### config.mk
export PLATFORM = ihp-sg13g2
export DESIGN_NAME = xadc_drp_sequencer
export DESIGN_NICKNAME = d
export VERILOG_FILES = /design/src/rtl/xadc_pkg.sv /design/src/rtl/xadc_drp_sequencer_rate.sv /design/src/rtl/xadc_drp_sequencer.sv
export SDC_FILE = /design/constraint.sdc
export NUM_CORES = 1
export LEC_CHECK = 0
export ABC_AREA = 1
export BUFFER_PORTS_ARGS = -buffer_cell sg13g2_buf_2
export CORE_MARGIN = 22
export CORE_UTILIZATION = 50
export CTS_BUF_LIST = sg13g2_buf_16
export CTS_CLUSTER_DIAMETER = 80
export DETAILED_ROUTE_END_ITERATION = 16
export PLACE_DENSITY = 0.8
export SYNTH_ARGS = -nofsm -noshare
export SYNTH_HDL_FRONTEND = slang
export SYNTH_SLANG_ARGS = --single-unit
export TNS_END_PERCENT = 100
### constraint.sdc
create_clock -name clk -period 3 [get_ports clk]
set_input_delay 0.15 -clock clk [delete_from_list [all_inputs] [get_ports clk]]
set_output_delay 0.15 -clock clk [all_outputs]
set_load 0.02 [all_outputs]
### src/rtl/xadc_pkg.sv
// Shared types and constants for the XADC DRP sequencer and related blocks.
package xadc_pkg;

  typedef enum logic [1:0] {
    ST_IDLE = 2'd0,
    ST_REQ  = 2'd1,
    ST_WAIT = 2'd2
  } state_e;

  // Default DRP addresses of the auxiliary channels in round-robin order.
  localparam logic [6:0] VAUX1_ADDR = 7'h11;
  localparam logic [6:0] VAUX0_ADDR = 7'h10;
  localparam logic [6:0] VAUX8_ADDR = 7'h18;
  localparam logic [6:0] VAUX9_ADDR = 7'h19;

  localparam int NUM_SLOTS = 4;
  localparam int DATA_W    = 16;
  localparam int SLOT_W    = 2;

  // Round-robin successor; the two-bit slot wraps 3 -> 0 by itself.
  function automatic logic [SLOT_W-1:0] next_slot(input logic [SLOT_W-1:0] slot);
    return slot + 1'b1;
  endfunction

endpackage

### src/rtl/xadc_drp_sequencer_rate.sv
// Window counter plus saturating capture counter; publishes captures per window.
module rate_window_counter #(
  parameter int unsigned WINDOW_CYCLES = 100000000,
  parameter int unsigned RATE_W        = 24
) (
  input  logic              clk,
  input  logic              rstn,
  input  logic              capture_in,
  output logic [RATE_W-1:0] sample_rate_out
);

  localparam int WIN_W = (WINDOW_CYCLES > 1) ? $clog2(WINDOW_CYCLES) : 1;
  localparam logic [WIN_W-1:0] WIN_LAST = WIN_W'(WINDOW_CYCLES - 1);

  logic [WIN_W-1:0]  win_q, win_d;
  logic [RATE_W-1:0] cap_q, cap_d;
  logic [RATE_W-1:0] rate_q, rate_d;
  logic [RATE_W-1:0] cap_inc;
  logic              wrap;

  // Next window position, saturating capture count, and end-of-window publish.
  always_comb begin
    wrap    = (win_q == WIN_LAST);
    cap_inc = (capture_in && (cap_q != '1)) ? cap_q + 1'b1 : cap_q;
    win_d   = wrap ? '0 : win_q + 1'b1;
    rate_d  = wrap ? cap_inc : rate_q;
    cap_d   = wrap ? '0 : cap_inc;
  end

  // Counter and output registers.
  always_ff @(posedge clk or negedge rstn) begin
    if (!rstn) begin
      win_q  <= '0;
      cap_q  <= '0;
      rate_q <= '0;
    end else begin
      win_q  <= win_d;
      cap_q  <= cap_d;
      rate_q <= rate_d;
    end
  end

  assign sample_rate_out = rate_q;

endmodule

### src/rtl/xadc_drp_sequencer.sv
// Reads the next auxiliary channel over DRP on each end-of-conversion and
// holds the latest result per slot; also reports captures per timing window.
module xadc_drp_sequencer
  import xadc_pkg::*;
#(
  parameter logic [6:0]  CH0_ADDR      = VAUX1_ADDR,
  parameter logic [6:0]  CH1_ADDR      = VAUX0_ADDR,
  parameter logic [6:0]  CH2_ADDR      = VAUX8_ADDR,
  parameter logic [6:0]  CH3_ADDR      = VAUX9_ADDR,
  parameter int unsigned TIMEOUT       = 63,
  parameter int unsigned WINDOW_CYCLES = 100000000,
  parameter int unsigned RATE_W        = 24
) (
  input  logic                          clk,
  input  logic                          rstn,
  input  logic                          eoc_in,
  input  logic                          drdy_in,
  input  logic [DATA_W-1:0]             do_in,
  output logic [6:0]                    daddr_out,
  output logic                          den_out,
  output logic                          dwe_out,
  output logic [DATA_W-1:0]             di_out,
  output logic [NUM_SLOTS*DATA_W-1:0]   ch_data,
  output logic [NUM_SLOTS-1:0]          ch_valid,
  output logic [RATE_W-1:0]             sample_rate,
  output logic                          timeout_err,
  output logic                          overrun_err
);

  localparam int TMO_W = (TIMEOUT > 1) ? $clog2(TIMEOUT + 1) : 1;
  // WAIT lasts TIMEOUT cycles: the counter gives up once its next value would reach TIMEOUT.
  localparam logic [TMO_W-1:0] TMO_LAST = TMO_W'(TIMEOUT - 1);

  state_e                        state_q, state_d;
  logic [SLOT_W-1:0]             slot_q, slot_d;
  logic [TMO_W-1:0]              tmo_q, tmo_d;
  logic [NUM_SLOTS*DATA_W-1:0]   ch_data_q, ch_data_d;
  logic [NUM_SLOTS-1:0]          ch_valid_q, ch_valid_d;
  logic                          timeout_err_q, timeout_err_d;
  logic                          overrun_err_q, overrun_err_d;
  logic                          capture;
  logic                          timeout_hit;

  // State register.
  always_ff @(posedge clk or negedge rstn) begin
    // NOTE: non-blocking assignments in clocked blocks so every flop samples pre-edge values.
    if (!rstn) state_q <= ST_IDLE;
    else       state_q <= state_d;
  end

  // Next-state logic: one read in flight, ended by drdy or by the timeout.
  always_comb begin
    // NOTE: default assignment first so no path leaves state_d unassigned (no latch).
    state_d = state_q;
    unique case (state_q)
      ST_IDLE: if (eoc_in) state_d = ST_REQ;
      ST_REQ:  state_d = ST_WAIT;
      ST_WAIT: if (drdy_in || (tmo_q == TMO_LAST)) state_d = ST_IDLE;
      default: state_d = ST_IDLE;
    endcase
  end

  // FSM outputs: den is the REQ state itself; address follows the current slot.
  always_comb begin
    den_out = (state_q == ST_REQ);
    dwe_out = 1'b0;
    di_out  = '0;
    unique case (slot_q)
      2'd0:    daddr_out = CH0_ADDR;
      2'd1:    daddr_out = CH1_ADDR;
      2'd2:    daddr_out = CH2_ADDR;
      default: daddr_out = CH3_ADDR;
    endcase
  end

  // Datapath next values: capture, slot advance, timeout counting, error flags.
  always_comb begin
    capture       = (state_q == ST_WAIT) && drdy_in;
    timeout_hit   = (state_q == ST_WAIT) && !drdy_in && (tmo_q == TMO_LAST);
    slot_d        = capture ? next_slot(slot_q) : slot_q;
    ch_data_d     = ch_data_q;
    ch_valid_d    = '0;
    tmo_d         = tmo_q;
    timeout_err_d = timeout_err_q | timeout_hit;
    overrun_err_d = overrun_err_q | (eoc_in && (state_q != ST_IDLE));
    if (state_q == ST_REQ) begin
      tmo_d = '0;
    end else if ((state_q == ST_WAIT) && !drdy_in) begin
      tmo_d = tmo_q + 1'b1;
    end
    if (capture) begin
      ch_data_d[slot_q*DATA_W +: DATA_W] = do_in;
      ch_valid_d[slot_q]                 = 1'b1;
    end
  end

  // Datapath registers.
  always_ff @(posedge clk or negedge rstn) begin
    if (!rstn) begin
      slot_q        <= '0;
      tmo_q         <= '0;
      // NOTE: the holding registers are cleared too; downstream reads zero until a real sample lands.
      ch_data_q     <= '0;
      ch_valid_q    <= '0;
      timeout_err_q <= 1'b0;
      overrun_err_q <= 1'b0;
    end else begin
      slot_q        <= slot_d;
      tmo_q         <= tmo_d;
      ch_data_q     <= ch_data_d;
      ch_valid_q    <= ch_valid_d;
      timeout_err_q <= timeout_err_d;
      overrun_err_q <= overrun_err_d;
    end
  end

  assign ch_data     = ch_data_q;
  assign ch_valid    = ch_valid_q;
  assign timeout_err = timeout_err_q;
  assign overrun_err = overrun_err_q;

  rate_window_counter #(
    .WINDOW_CYCLES (WINDOW_CYCLES),
    .RATE_W        (RATE_W)
  ) u_rate (
    .clk             (clk),
    .rstn            (rstn),
    .capture_in      (capture),
    .sample_rate_out (sample_rate)
  );

endmodule

# Word level (Yosys, flattened, before mapping)
# Cells that the tools add are included.
# word_totals
elab_cells	56
out_inout_bits	119
ff_bits	155
# classes
n_addsub	5
magnitude_cmp	2
n_mux	13
bitwise_logic	2
n_shift	2
eq_ne	9
n_reduce_logical	13
# ops
cell	n
bitwise mux 64 bit	1
variable shift 16 x 34 -> 64 bit, first input constant	1
variable part select 16 x 34 -> 64 bit	1
2-to-1 mux 24 bit	2
negation 6 -> 34 bit	1
adder 27 x 1 -> 27 bit, second input constant	1
== test 27 bit, second input constant	1
2-to-1 mux 27 bit	1
adder 24 x 1 -> 24 bit, second input constant	1
!= test 24 bit, second input constant	1
2-to-1 mux 6 bit	2
case mux 4 bit (3 select lines)	1
adder 6 x 1 -> 6 bit, second input constant	1
== test 6 bit, second input constant	1
logical AND 1 bit	6
case mux 2 bit (3 select lines)	1
== test 2 x 1 -> 1 bit, second input constant	2
== test 2 bit, second input constant	2
logical NOT 2 bit	2
2-to-1 mux 2 bit	2
2-to-1 mux 4 bit	1
!= test 2 bit, second input constant	2
nonzero test 2 bit	2
less-than comparator 2 x 3 -> 1 bit, second input constant	1
8 further kinds	9

# Longest topological paths before layout
# Gate-level depths: netlist (run 1).
# depth
ltp_word	5
depth_mapped	13

# Hierarchy
# A second synthesis (run 1) with hierarchy kept.
# unflattened
cells_unflattened	671
hier_area_um2	12252.6
# modules_own_cells
module	cells_per_inst	area_per_inst_um2	n_inst
xadc_drp_sequencer	321	6165.3	1
rate_window_counter	350	6087.3	1

# Worst setup path after synthesis (run 1)
# OpenSTA, ideal clock, no wires.
# synth_timing
path_type	flip-flop to flip-flop
start	register u_rate.win_q[0]
end	register u_rate.win_q[26]
synth_period_minus_slack_ns	1.724
arrival_time_ns	1.605
slack_ns	1.276
path_stages_with_launch	13
setup_ns	0.119
cell_sequence	dfrbpq_1 -> nand2_2 -> nor3_2 -> nand4_1 -> nor3_2 -> nand3_1 -> nor3_2 -> nand3_1 -> buf_4 -> nor3_2 -> nand2_1 -> nand2_1 -> nor2b_2
# synth_via
elab_chain_len	2
word_cells_on_any_way	3
# synth_rtl
element	line	source
from (decl)	xadc_drp_sequencer_rate.sv:15	logic [WIN_W-1:0] win_q, win_d;
from (signal assigned)	xadc_drp_sequencer_rate.sv:37	win_q <= win_d;
adder 27 x 1 -> 27 bit or == test 27 bit (tied branches)	xadc_drp_sequencer_rate.sv:25, xadc_drp_sequencer_rate.sv:23	
2-to-1 mux 27 bit *	xadc_drp_sequencer_rate.sv:25	win_d = wrap ? '0 : win_q + 1'b1;
net u_rate.win_d[26]	xadc_drp_sequencer_rate.sv:15	
# Mark *: on every way through the listed nets, which the timed path passes. The rest lies on a longest branch.
# A chain may end at the register's enable or synchronous reset.

# Worst setup path after layout (run 1)
# layout_timing
start	register u_rate.win_q[0]
end	register u_rate.win_q[24]
# Same word-level chain as after synthesis.

==> results of run 1 <==
[worst min-delay path by stage]
stage	cells past startpoint	startpoint	slack (ps)	to
4_1_cts	3	do_in[15]	60	ch_data[31]
3_5_place_dp	1	state_q[1]	260	state_q[0]
5_1_grt	3	do_in[7]	50	ch_data[39]
6_report	3	do_in[7]	90	ch_data[39]
2_1_floorplan	2	eoc_in	230	state_q[0]
3_3_place_gp	1	state_q[1]	260	state_q[0]
[cell usage in the layout (no fill, tap or decap), drive strengths merged]
master and count:
buf 217, dfrbpq 155, nor2 117, a21oi 82, inv 74, nand2 66
o21ai 29, nor3 23, tielo 21, xnor2 18, nand3 13, nor2b 12
nand4 10, nand2b 10, xor2 6, nor4 4, and3 4, a22oi 1
or2 1, a21o 1, tiehi 1, dlygate4sd3 1
[worst max-delay path, delay by kind of cell (launching register included)]
kind               cells  cell delay, ps
DFF                    1             200
AOI/OAI and AO/OA      1              90
and+or+nand+nor        9            1680
[sequential cells by signal, indices dropped and copies added (netlist names)]
register	count
u_rate.win_q	27
slot_q	2
timeout_err	1
u_rate.sample_rate_out	24
ch_data	64
tmo_q	6
overrun_err	1
state_q	2
ch_valid	4
u_rate.cap_q	24
[logic make-up after synthesis]
group	synth area share (%)
AND/OR/NAND/NOR	17.8
buffers and inverters	6.07
XOR/XNOR	2.95
AO/OA/AOI/OAI	8.73
flip-flops	64.3
other	0.123
[cell usage after synthesis]
cell type / n
tielo: 1
nand2_2: 1
nand4_1: 10
nor2b_1: 11
dfrbpq_1: 155
nand2b_1: 10
or2_1: 1
nor3_2: 4
nor2b_2: 1
nor2_1: 117
a21o_1: 1
o21ai_1: 29
xnor2_1: 18
a21oi_1: 82
nand3_1: 13
nand2_1: 65
nor4_1: 4
a22oi_1: 1
tiehi: 1
buf_4: 1
buf_1: 45
inv_1: 69
and3_1: 4
nor3_1: 19
xor2_1: 6
[report_power, final]
group | internal, uW | switching, uW | total [uW]
logic | 396 | 667 | 1060
registers | 3410 | 185 | 3590
clock network | 2370 | 802 | 3170
total | 6170 | 1650 | 7820
[area by class of cell]
| type | count | area, um2 | area share [%] |
|---|---|---|---|
| tie cells | 22 | 160 | 1.04 |
| repair buffers | 169 | 1450 | 9.46 |
| multi-input cells | 397 | 3480 | 22.7 |
| clock inverters | 5 | 27.2 | 0.178 |
| clock buffers | 49 | 2220 | 14.5 |
| flip-flops and latches | 155 | 7590 | 49.6 |
| inverters | 69 | 376 | 2.45 |
[metrics by stage]
step,cells,area (um2),hold WS [ps],power (uW),utilization [%]
after floorplan,689,12000,232,4140,-
after global placement,811,13000,258,4630,56.3
after detailed placement,811,13000,264,4670,56.3
after CTS,866,15300,56.1,7870,66.1
after global routing,866,15300,49.7,8090,66.1
final,866,15300,85.2,7820,66.1
[per-layer routing]
| metal | track usage [%] | wire length (um) | vias up |
|---|---|---|---|
| Metal1 | - | - | 2626 |
| Metal2 | 18.6 | 11300 | 2233 |
| Metal3 | 12.5 | 10200 | 83 |
| Metal4 | 0.0802 | 450 | 0 |
| Metal5 | 0 | 0 | - |
[repair_timing]
action	in CTS	in global routing
resized for setup	0	0
hold buffers	1	0
hold endpoints to repair	1	0
==> flow_summary_export.csv, run 1 <==
group,metric,value,unit
outcome,outcome,"finished, violations left",
outcome,failed_checks,"fanout limit",
timing,fin_crit,2100,ps
die,die_area,0.0391,mm2
die,row_count,40,
die,dieHeight,198,um
setup_path,cp.arrival,2260,ps
setup_path,crit_required,3160,ps
cts,numCtsBuffers,49,
cts,cts_setup_buffers,0,
synthesis,synth_top_area_cell,"dfrbpq_1",
setup_path,crit_chain,"nand2_2 > nor3_2 > nand4_1 > nor3_2 > nand3_1 > nor3_2 > nand3_1 > nor3_2 > nand2b_1 > a21oi_1",
die,taps,0,
power_and_ir_drop,powerDensity,511,mW/mm2
setup_path,rr_startpoint,"u_rate.win_q[0]",
die,boundaryPins,139,
timing,fanout_violations,1,
setup_path,path_class,"flop to flop",
synthesis,ys_ff_latch,155,
detailed_routing,routed_wl,21900,um
timing,worst_slew_pin_slew,415,ps
place,hpwl,16700,um
detailed_routing,drt_iter0_drc,237,
place,port_buffers,116,
timing,period_share,69.9,%
grt,antenna_found_initial,0,
cts,cts_tree,"done",
setup_path,worst-r2r-setup-slack,900,ps
die,initial_core_util,51.0,%
finish,layout-drive-gt1-share,19.9,%
timing,slew_headroom,83.4,%
flow_run,drv_cap,0,
die,die_w,198,um
grt,grt_max_degree,17,
cts,cts_buffer_depth,3,
detailed_routing,wire_per_inst,25.3,um
synthesis,synthTopCellsByArea,"dfrbpq_1 (64%), nor2_1 (7.2%), a21oi_1 (6.3%)",
timing,hold_viol,0,
timing,fmax,477,MHz
grt,first_global_vias,5013,
timing,grt_setup_unrepaired,"false",
detailed_routing,via_per_inst,5.71,
grt,grt_overflow,0,
cts,clk_latency,290,ps
setup_path,cp-start-kind,"flop",
setup_path,endpoint,"u_rate.win_q[24]",
synthesis,yosys.area.top_type_share,64.3,%
place,place_ws,906,ps
timing,setup_slack,902,ps
timing,setup_viol,0,
detailed_routing,drtPass1Iterations,4,
synthesis,synth_cell_types,25,
timing,slew_violations,0,
timing,finClkSkew,14.1,ps
synthesis,syn_inst,669,
synthesis,netlist_area,0.0118,mm2
cts,root_buffer,"buf_16",
setup_path,crit_start,"u_rate.win_q[0]",
finish,diodes,0,
worst_hold_path,hold_path_class,"input pin to flop",
cts,path_clk_slew,20,ps
detailed_routing,drc,0,
detailed_routing,vias,4942,
cts,cts_sinks,155,
finish,n_fill_cell,1035,
synthesis,yosysWarnings,1,
cts,htree_levels,5,
place,gp_congestion,0.597,
setup_path,cpMostUsedCell,"nor3_2",
finish,num-nets-final,883,
finish,syn_to_final_growth,29.7,%
setup_path,critPathCaptureType,"flop",
setup_path,critPathMaxFanout,7,
setup_path,cpPeakStageDelay,240,ps
setup_path,slowest_stage,"nand3_1",
setup_path,rr_worst_depth,10,
setup_path,r2r-end,"u_rate.win_q[24]",
power_and_ir_drop,peakVddDrop,0.00779,V
grt,grt_pass1_wl,33800,um
detailed_routing,ant_nets,0,
synthesis,ys_seq_area_share,64.3,%
synthesis,synth.avg_cell_area,17.6,um2
grt,grt_use_total,7.62,%
die,coreArea,0.0232,mm2
timing,tns,0,ps
power_and_ir_drop,leakage,0.626,uW
No activity file was read; power rests on OpenSTA's default activity.
==> run 2: changes to the inputs <==
CORE_UTILIZATION = 49   (was 50)
PLACE_DENSITY = 0.81   (was 0.8)
clock period = 1.8 ns   (was 3 ns; I/O delays follow)
==> run 2 against run 1 <==
Effect of this change:
- the run still ends with fanout limit unresolved
- clock power is 67% higher
- sequential share of layout area is 0.99 points lower
- critical path depth is 2 higher
- combinational power is 70% higher
- non-clock buffer count is 34 higher
- final cell count is 3.9% higher
==> flow_summary_export.csv, run 2 (same netlist as run 1, synthesis figures left out) <==
group,metric,value,unit
die,initial_core_util,50.4,%
worst_hold_path,hold_end,"ch_data[58]",
finish,num-nets-final,917,
place,port_buffers,116,
place,gp_congestion,0.580,
place,hpwl,17700,um
outcome,outcome,"finished, violations left",
finish,layout-drive-gt1-share,20.7,%
detailed_routing,drc,0,
timing,worst_slew_pin_slew,357,ps
finish,finish.utilization,66.7,%
grt,antenna_found_initial,0,
power_and_ir_drop,fin_total_pwr,13100,uW
finish,largest_reg_flops,64,
outcome,failed_checks,"fanout limit",
setup_path,path_class,"flop to flop",
die,dieHeight,199,um
setup_path,critPathMaxFanout,3,
setup_path,cpLargestDelayFamily,"simple AND/OR/NAND/NOR gates",
die,row_count,40,
cts,cts_tree,"done",
finish,syn_to_final_growth,32.4,%
finish,mostFrequentLayoutCells,"dfrbpq_1 (153), buf_2 (120), nor2_1 (117)",
timing,setup_viol,0,
detailed_routing,wire_per_inst,26.2,um
cts,htree_levels,5,
setup_path,critPathCaptureType,"flop",
cts,root_buffer,"buf_16",
setup_path,crit_required,1970,ps
die,taps,0,
detailed_routing,drt_iter0_drc,201,
finish,n_fill_cell,1075,
finish,mostFrequentLayoutCell,"dfrbpq_1",
die,coreArea,0.0234,mm2
timing,finClkSkew,2.95,ps
worst_hold_path,min_path_cells,3,
setup_path,cpMostUsedCell,"nor3_2",
power_and_ir_drop,powerDensity,838,mW/mm2
setup_path,r2r-end,"u_rate.win_q[26]",
setup_path,rr_startpoint,"u_rate.win_q[0]",
grt,grt_max_degree,17,
timing,hold-worst-slack,41.1,ps
cts,clk_latency,280,ps
power_and_ir_drop,peakVddDrop,0.0138,V
die,die_area,0.0397,mm2
timing,fin_crit,1720,ps
timing,slew_headroom,85.8,%
timing,fanout_violations,1,
timing,slew_violations,0,
setup_path,worst-path-buf-inv,1,
cts,cts_buffer_depth,3,
finish,diodes,0,
setup_path,worst-r2r-setup-slack,80,ps
setup_path,cp-start-kind,"flop",
setup_path,crit_chain,"nand2_2 > nor3_2 > nand4_1 > nor3_2 > nand3_1 > nor3_2 > nand3_1 > nor3_2 > buf_2 > nand3_1 > nand2_1 > nor2b_2",
detailed_routing,routed_wl,23600,um
die,die_w,199,um
detailed_routing,via_per_inst,5.62,
cts,cts_sinks,155,
die,boundaryPins,139,
grt,first_global_vias,5322,
cts,path_clk_slew,20,ps
detailed_routing,ant_nets,0,
setup_path,slowest_stage,"dfrbpq_2",
timing,fmax,581,MHz
timing,hold_viol,0,
setup_path,cp.arrival,1890,ps
flow_run,drv_cap,0,
worst_hold_path,hold_path_startpoint,"do_in[10]",
setup_path,cpPeakStageDelay,190,ps
setup_path,rr_worst_depth,12,
timing,grt_setup_unrepaired,"true",
worst_hold_path,hold_path_class,"input pin to flop",
timing,period_share,95.6,%
detailed_routing,drtPass1Iterations,4,
detailed_routing,vias,5057,
cts,numCtsBuffers,49,
power_and_ir_drop,leakage,0.623,uW
grt,grt_use_total,8.01,%
grt,grt_pass1_wl,36200,um
grt,grt_overflow,0,
==> run 2: changes by cell type in the layout (fill, tap and decap cells not counted), moves of 2 or more <==
cell      before  now
buf_1         51   80
dfrbpq_2       0    2
nor2b_2        1    4
dfrbpq_1     155  153
nor2b_1       11    8
buf_2        117  120
nand2_2        1    3
buf_8          0    2
nand2_1       65   63
==> run 2: worst max-delay path by stage <==
stage | start | endpoint | slack, ps | depth (start not counted)
final | u_rate.win_q[0] | u_rate.win_q[26] | 80 | 12
after global routing | u_rate.win_q[0] | u_rate.win_q[26] | -50 | 12
after CTS | u_rate.win_q[0] | u_rate.win_q[23] | 80 | 10
after detailed placement | u_rate.win_q[0] | u_rate.win_q[26] | 90 | 11
after global placement | u_rate.win_q[0] | u_rate.sample_rate_out[2] | 190 | 10
after floorplan | u_rate.win_q[0] | u_rate.win_q[26] | 80 | 12
==> run 2: layout make-up <==
cell class	count	area, um2	share of cell area [%]
flip-flops and latches	155	7600	48.6
multi-input cells	397	3510	22.5
clock buffers	49	2220	14.2
repair buffers	203	1730	11.1
inverters	69	376	2.40
tie cells	22	160	1.02
clock inverters	5	27.2	0.174
==> run 2: worst reg2reg max path, stage by stage, from the launching register on <==
cell,delay [ps]
dfrbpq_2,190
nand2_2,70
nor3_2,120
nand4_1,180
nor3_2,150
nand3_1,150
nor3_2,130
nand3_1,160
nor3_2,150
buf_2,120
nand3_1,100
nand2_1,70
nor2b_2,30
==> run 2: metal layers <==
metal	GRT usage, %	up-vias	part of all wire (%)	wire length, um
Metal4	0.113	0	1.9	446
Metal2	20.2	2270	55	12900
Metal3	12.6	92	44	10300
Metal5	0	-	0	0
Metal1	-	2695	-	-
==> run 2: what timing repair did <==
| item | 4_1_cts | 5_1_grt |
|---|---|---|
| hold buffers | 1 | 0 |
| setup endpoints to repair | 0 | 22 |
| setup buffers | 0 | 10 |
| resized for setup | 0 | 10 |
| endpoints found under the hold margin | 2 | 0 |
==> run 2: where the power goes <==
part	internal, uW	switching, uW
Clock	3940	1350
Combinational	669	1130
Sequential	5680	320
==> run 2: metrics by stage <==
step / setup slack, ps / cells / TNS, ps / area (um2)
5_1_grt: -50.5 / 900 / -229 / 15600
3_3_place_gp: 186 / 835 / 0 / 13300
4_1_cts: 75.5 / 890 / 0 / 15500
6_report: 78.9 / 900 / 0 / 15600
2_1_floorplan: 76.2 / 689 / 0 / 12000
3_5_place_dp: 92.8 / 835 / 0 / 13300
==> run 3: changes to the inputs <==
ABC_AREA = default   (was 1)
CORE_UTILIZATION = 50   (was 49)
PLACE_DENSITY = 0.82   (was 0.81)
==> run 3 against run 2 <==
Effect of this change:
- the flow still finishes with violations (fanout limit)
- sequential share of layout area decreased by 0.88 points
- worst hold slack worse by 15 ps
- core utilization decreased by 2.1 points
- critical path depth is 6 lower
- sequential power barely moved
- cell area up 1.8%
- area after synthesis up 7.3%
- clock-buffer cell count is the same
- non-clock buffer count shrank 23
- via count increased by 0.18%
- critical endpoint is now ch_data[30]
- highest routed layer unchanged
==> flow_summary_export.csv, run 3 <==
group,metric,value,unit
outcome,outcome,"finished, violations left",
outcome,failed_checks,"fanout limit",
grt,grt_overflow,0,
worst_hold_path,min_path_cells,2,
synthesis,synth_cell_types,36,
synthesis,synth_top_cells_by_count,"dfrbpq_1 (155), mux2_1 (66), nor2_1 (47), nand2_1 (41), xnor2_1 (38)",
detailed_routing,drtPass1Iterations,4,
cts,cts_setup_buffers,0,
timing,period_share,87.5,%
setup_path,critPathMaxFanout,8,
synthesis,yosysWarnings,1,
setup_path,crit_start,"state_q[1]",
timing,hold_viol,0,
synthesis,synth_top_area_cell,"dfrbpq_1",
place,gp_congestion,0.612,
die,coreArea,0.0246,mm2
synthesis,synth.avg_cell_area,21.2,um2
finish,largest_reg_flops,64,
worst_hold_path,hold_path_startpoint,"do_in[13]",
power_and_ir_drop,p_sw_share,21.3,%
setup_path,rr_startpoint,"state_q[1]",
die,taps,0,
synthesis,syn_inst,598,
timing,hold-worst-slack,26.0,ps
grt,grt_pass1_wl,39500,um
cts,clk_latency,290,ps
synthesis,yosysMostFrequentCell,"dfrbpq_1",
die,die_area,0.0413,mm2
setup_path,cp-start-kind,"flop",
timing,slew_violations,0,
setup_path,path_class,"flop to flop",
timing,fmax,635,MHz
place,port_buffers,116,
die,row_count,41,
timing,finClkSkew,12.3,ps
finish,mostFrequentLayoutCells,"dfrbpq_1 (155), buf_2 (119), mux2_1 (66)",
detailed_routing,routed_wl,25900,um
power_and_ir_drop,p_comb_share,14.3,%
power_and_ir_drop,leakage,0.705,uW
cts,path_clk_slew,20,ps
grt,antenna_found_initial,0,
synthesis,ys_ff_latch,155,
detailed_routing,ant_nets,0,
timing,slew_headroom,83.2,%
setup_path,rr_worst_depth,6,
finish,diodes,0,
power_and_ir_drop,switchingPower,2830,uW
die,dieHeight,203,um
setup_path,critPathCaptureType,"flop",
synthesis,netlist_area,0.0127,mm2
cts,cts_sinks,155,
cts,numCtsBuffers,49,
synthesis,synthFlopType,"dfrbpq_1",
power_and_ir_drop,powerDensity,835,mW/mm2
detailed_routing,vias,5066,
power_and_ir_drop,power.share.clock,40.3,%
finish,mostFrequentLayoutCell,"dfrbpq_1",
power_and_ir_drop,p_seq_share,45.4,%
power_and_ir_drop,peakVddDrop,0.00889,V
detailed_routing,wire_per_inst,32.7,um
flow_run,drv_cap,0,
finish,n_fill_cell,1014,
grt,first_global_vias,5272,
finish,design_area,0.0159,mm2
finish,layout-drive-gt1-share,22.8,%
grt,grt_use_total,8.35,%
worst_hold_path,hold_path_class,"input pin to flop",
cts,cts_tree,"done",
grt,grt_max_degree,17,
synthesis,synthTopCellsByArea,"dfrbpq_1 (60%), mux2_1 (9.5%), xnor2_1 (4.4%)",
finish,syn_to_final_growth,25.6,%
die,initial_core_util,51.4,%
detailed_routing,drt_iter0_drc,307,
cts,root_buffer,"buf_16",
cts,htree_levels,5,
setup_path,cp.arrival,1740,ps
timing,fanout_violations,1,
finish,num-nets-final,808,
cts,cts_buffer_depth,3,
detailed_routing,via_per_inst,6.40,
synthesis,yosys.area.top_type_share,60.0,%
die,die_w,203,um
detailed_routing,drc,0,
power_and_ir_drop,power.internal,10500,uW
place,placed_cell_area,0.0136,mm2
timing,fin_crit,1570,ps
timing,setup_viol,0,
die,boundaryPins,139,
place,hpwl,18300,um
setup_path,crit_required,1970,ps
timing,worst_slew_pin_slew,422,ps
timing,grt_setup_unrepaired,"false",
timing,tns,0,ps
synthesis,ys_seq_area_share,60.0,%
[run 3: cell types whose count changed after synthesis, sizes merged, moves of 20 or more]
cell	change
inv	-51
nand2	-24
nor2	-69
a21oi	-69
mux2	+66
xnor2	+20
[run 3: power by group through the flow]
stage	clock network [uW]	logic (uW)	registers, uW
final	5350	1900	6030
after global routing	5530	2020	6090
after CTS	5370	1910	6030
after detailed placement	0	1850	6030
after global placement	0	1810	6000
after floorplan	0	757	6300
[run 3: worst max-delay path: stages (launching register included)]
cell      delay [ps]
dfrbpq_1         250
nor2b_1          240
and2_1           180
nand2_1          120
nor2_1           170
buf_1            270
mux2_1           230
[run 3: path summary, 6_finish.rpt]
path / to / slack [ps]
max: ch_data[30] / 230
max in group asynchronous: ch_data[4] / 1190
min: ch_data[29] / 30
min in group asynchronous: u_rate.win_q[17] / 170
max reg2reg: ch_data[30] / 230
min reg2reg: overrun_err / 280
[run 3: repair_timing]
| action | in CTS | in global routing |
|---|---|---|
| hold endpoints to repair | 5 | 0 |
| hold buffers | 4 | 0 |
| gates resized for setup | 0 | 0 |
[run 3: kinds of logic (layout without fill, tap and decap cells)]
logic type	count (synthesis)	after routing	synth area share (%)
muxes	66	66	9.46
DFF	155	155	60.0
xor gates and xnor gates	50	50	5.73
AOI/OAI and AO/OA	50	50	3.68
buffers and inverters	79	252	6.70
and+or+nand+nor	196	196	14.4
other	2	22	0.115
[run 3: per-layer routing]
metal / up-vias / GRT usage, % / wire (um) / share of wire [%]
Metal5: - / 0 / 0 / 0
Metal4: 0 / 0.0533 / 643 / 2.5
Metal3: 125 / 13.1 / 11500 / 44
Metal2: 2430 / 21.1 / 13800 / 53
Metal1: 2511 / - / - / -
[run 3: final cells by class]
type | count | area [um2] | share of cell area, %
Timing Repair Buffer | 180 | 1600 | 10.0
Clock inverter | 5 | 27.2 | 0.171
Inverter | 18 | 98.0 | 0.616
Multi-Input combinational cell | 362 | 4210 | 26.5
Tie cell | 22 | 160 | 1.00
Clock buffer | 49 | 2220 | 14.0
Sequential cell | 155 | 7590 | 47.7
[run 3: per-stage QoR]
stage,power [uW],setup slack [ps],utilization [%],cells
2_1_floorplan,7060,615,-,618
3_3_place_gp,7810,308,55.2,733
3_5_place_dp,7880,269,55.2,733
4_1_cts,13300,192,64.6,791
5_1_grt,13600,69.0,64.6,791
6_report,13300,226,64.6,791
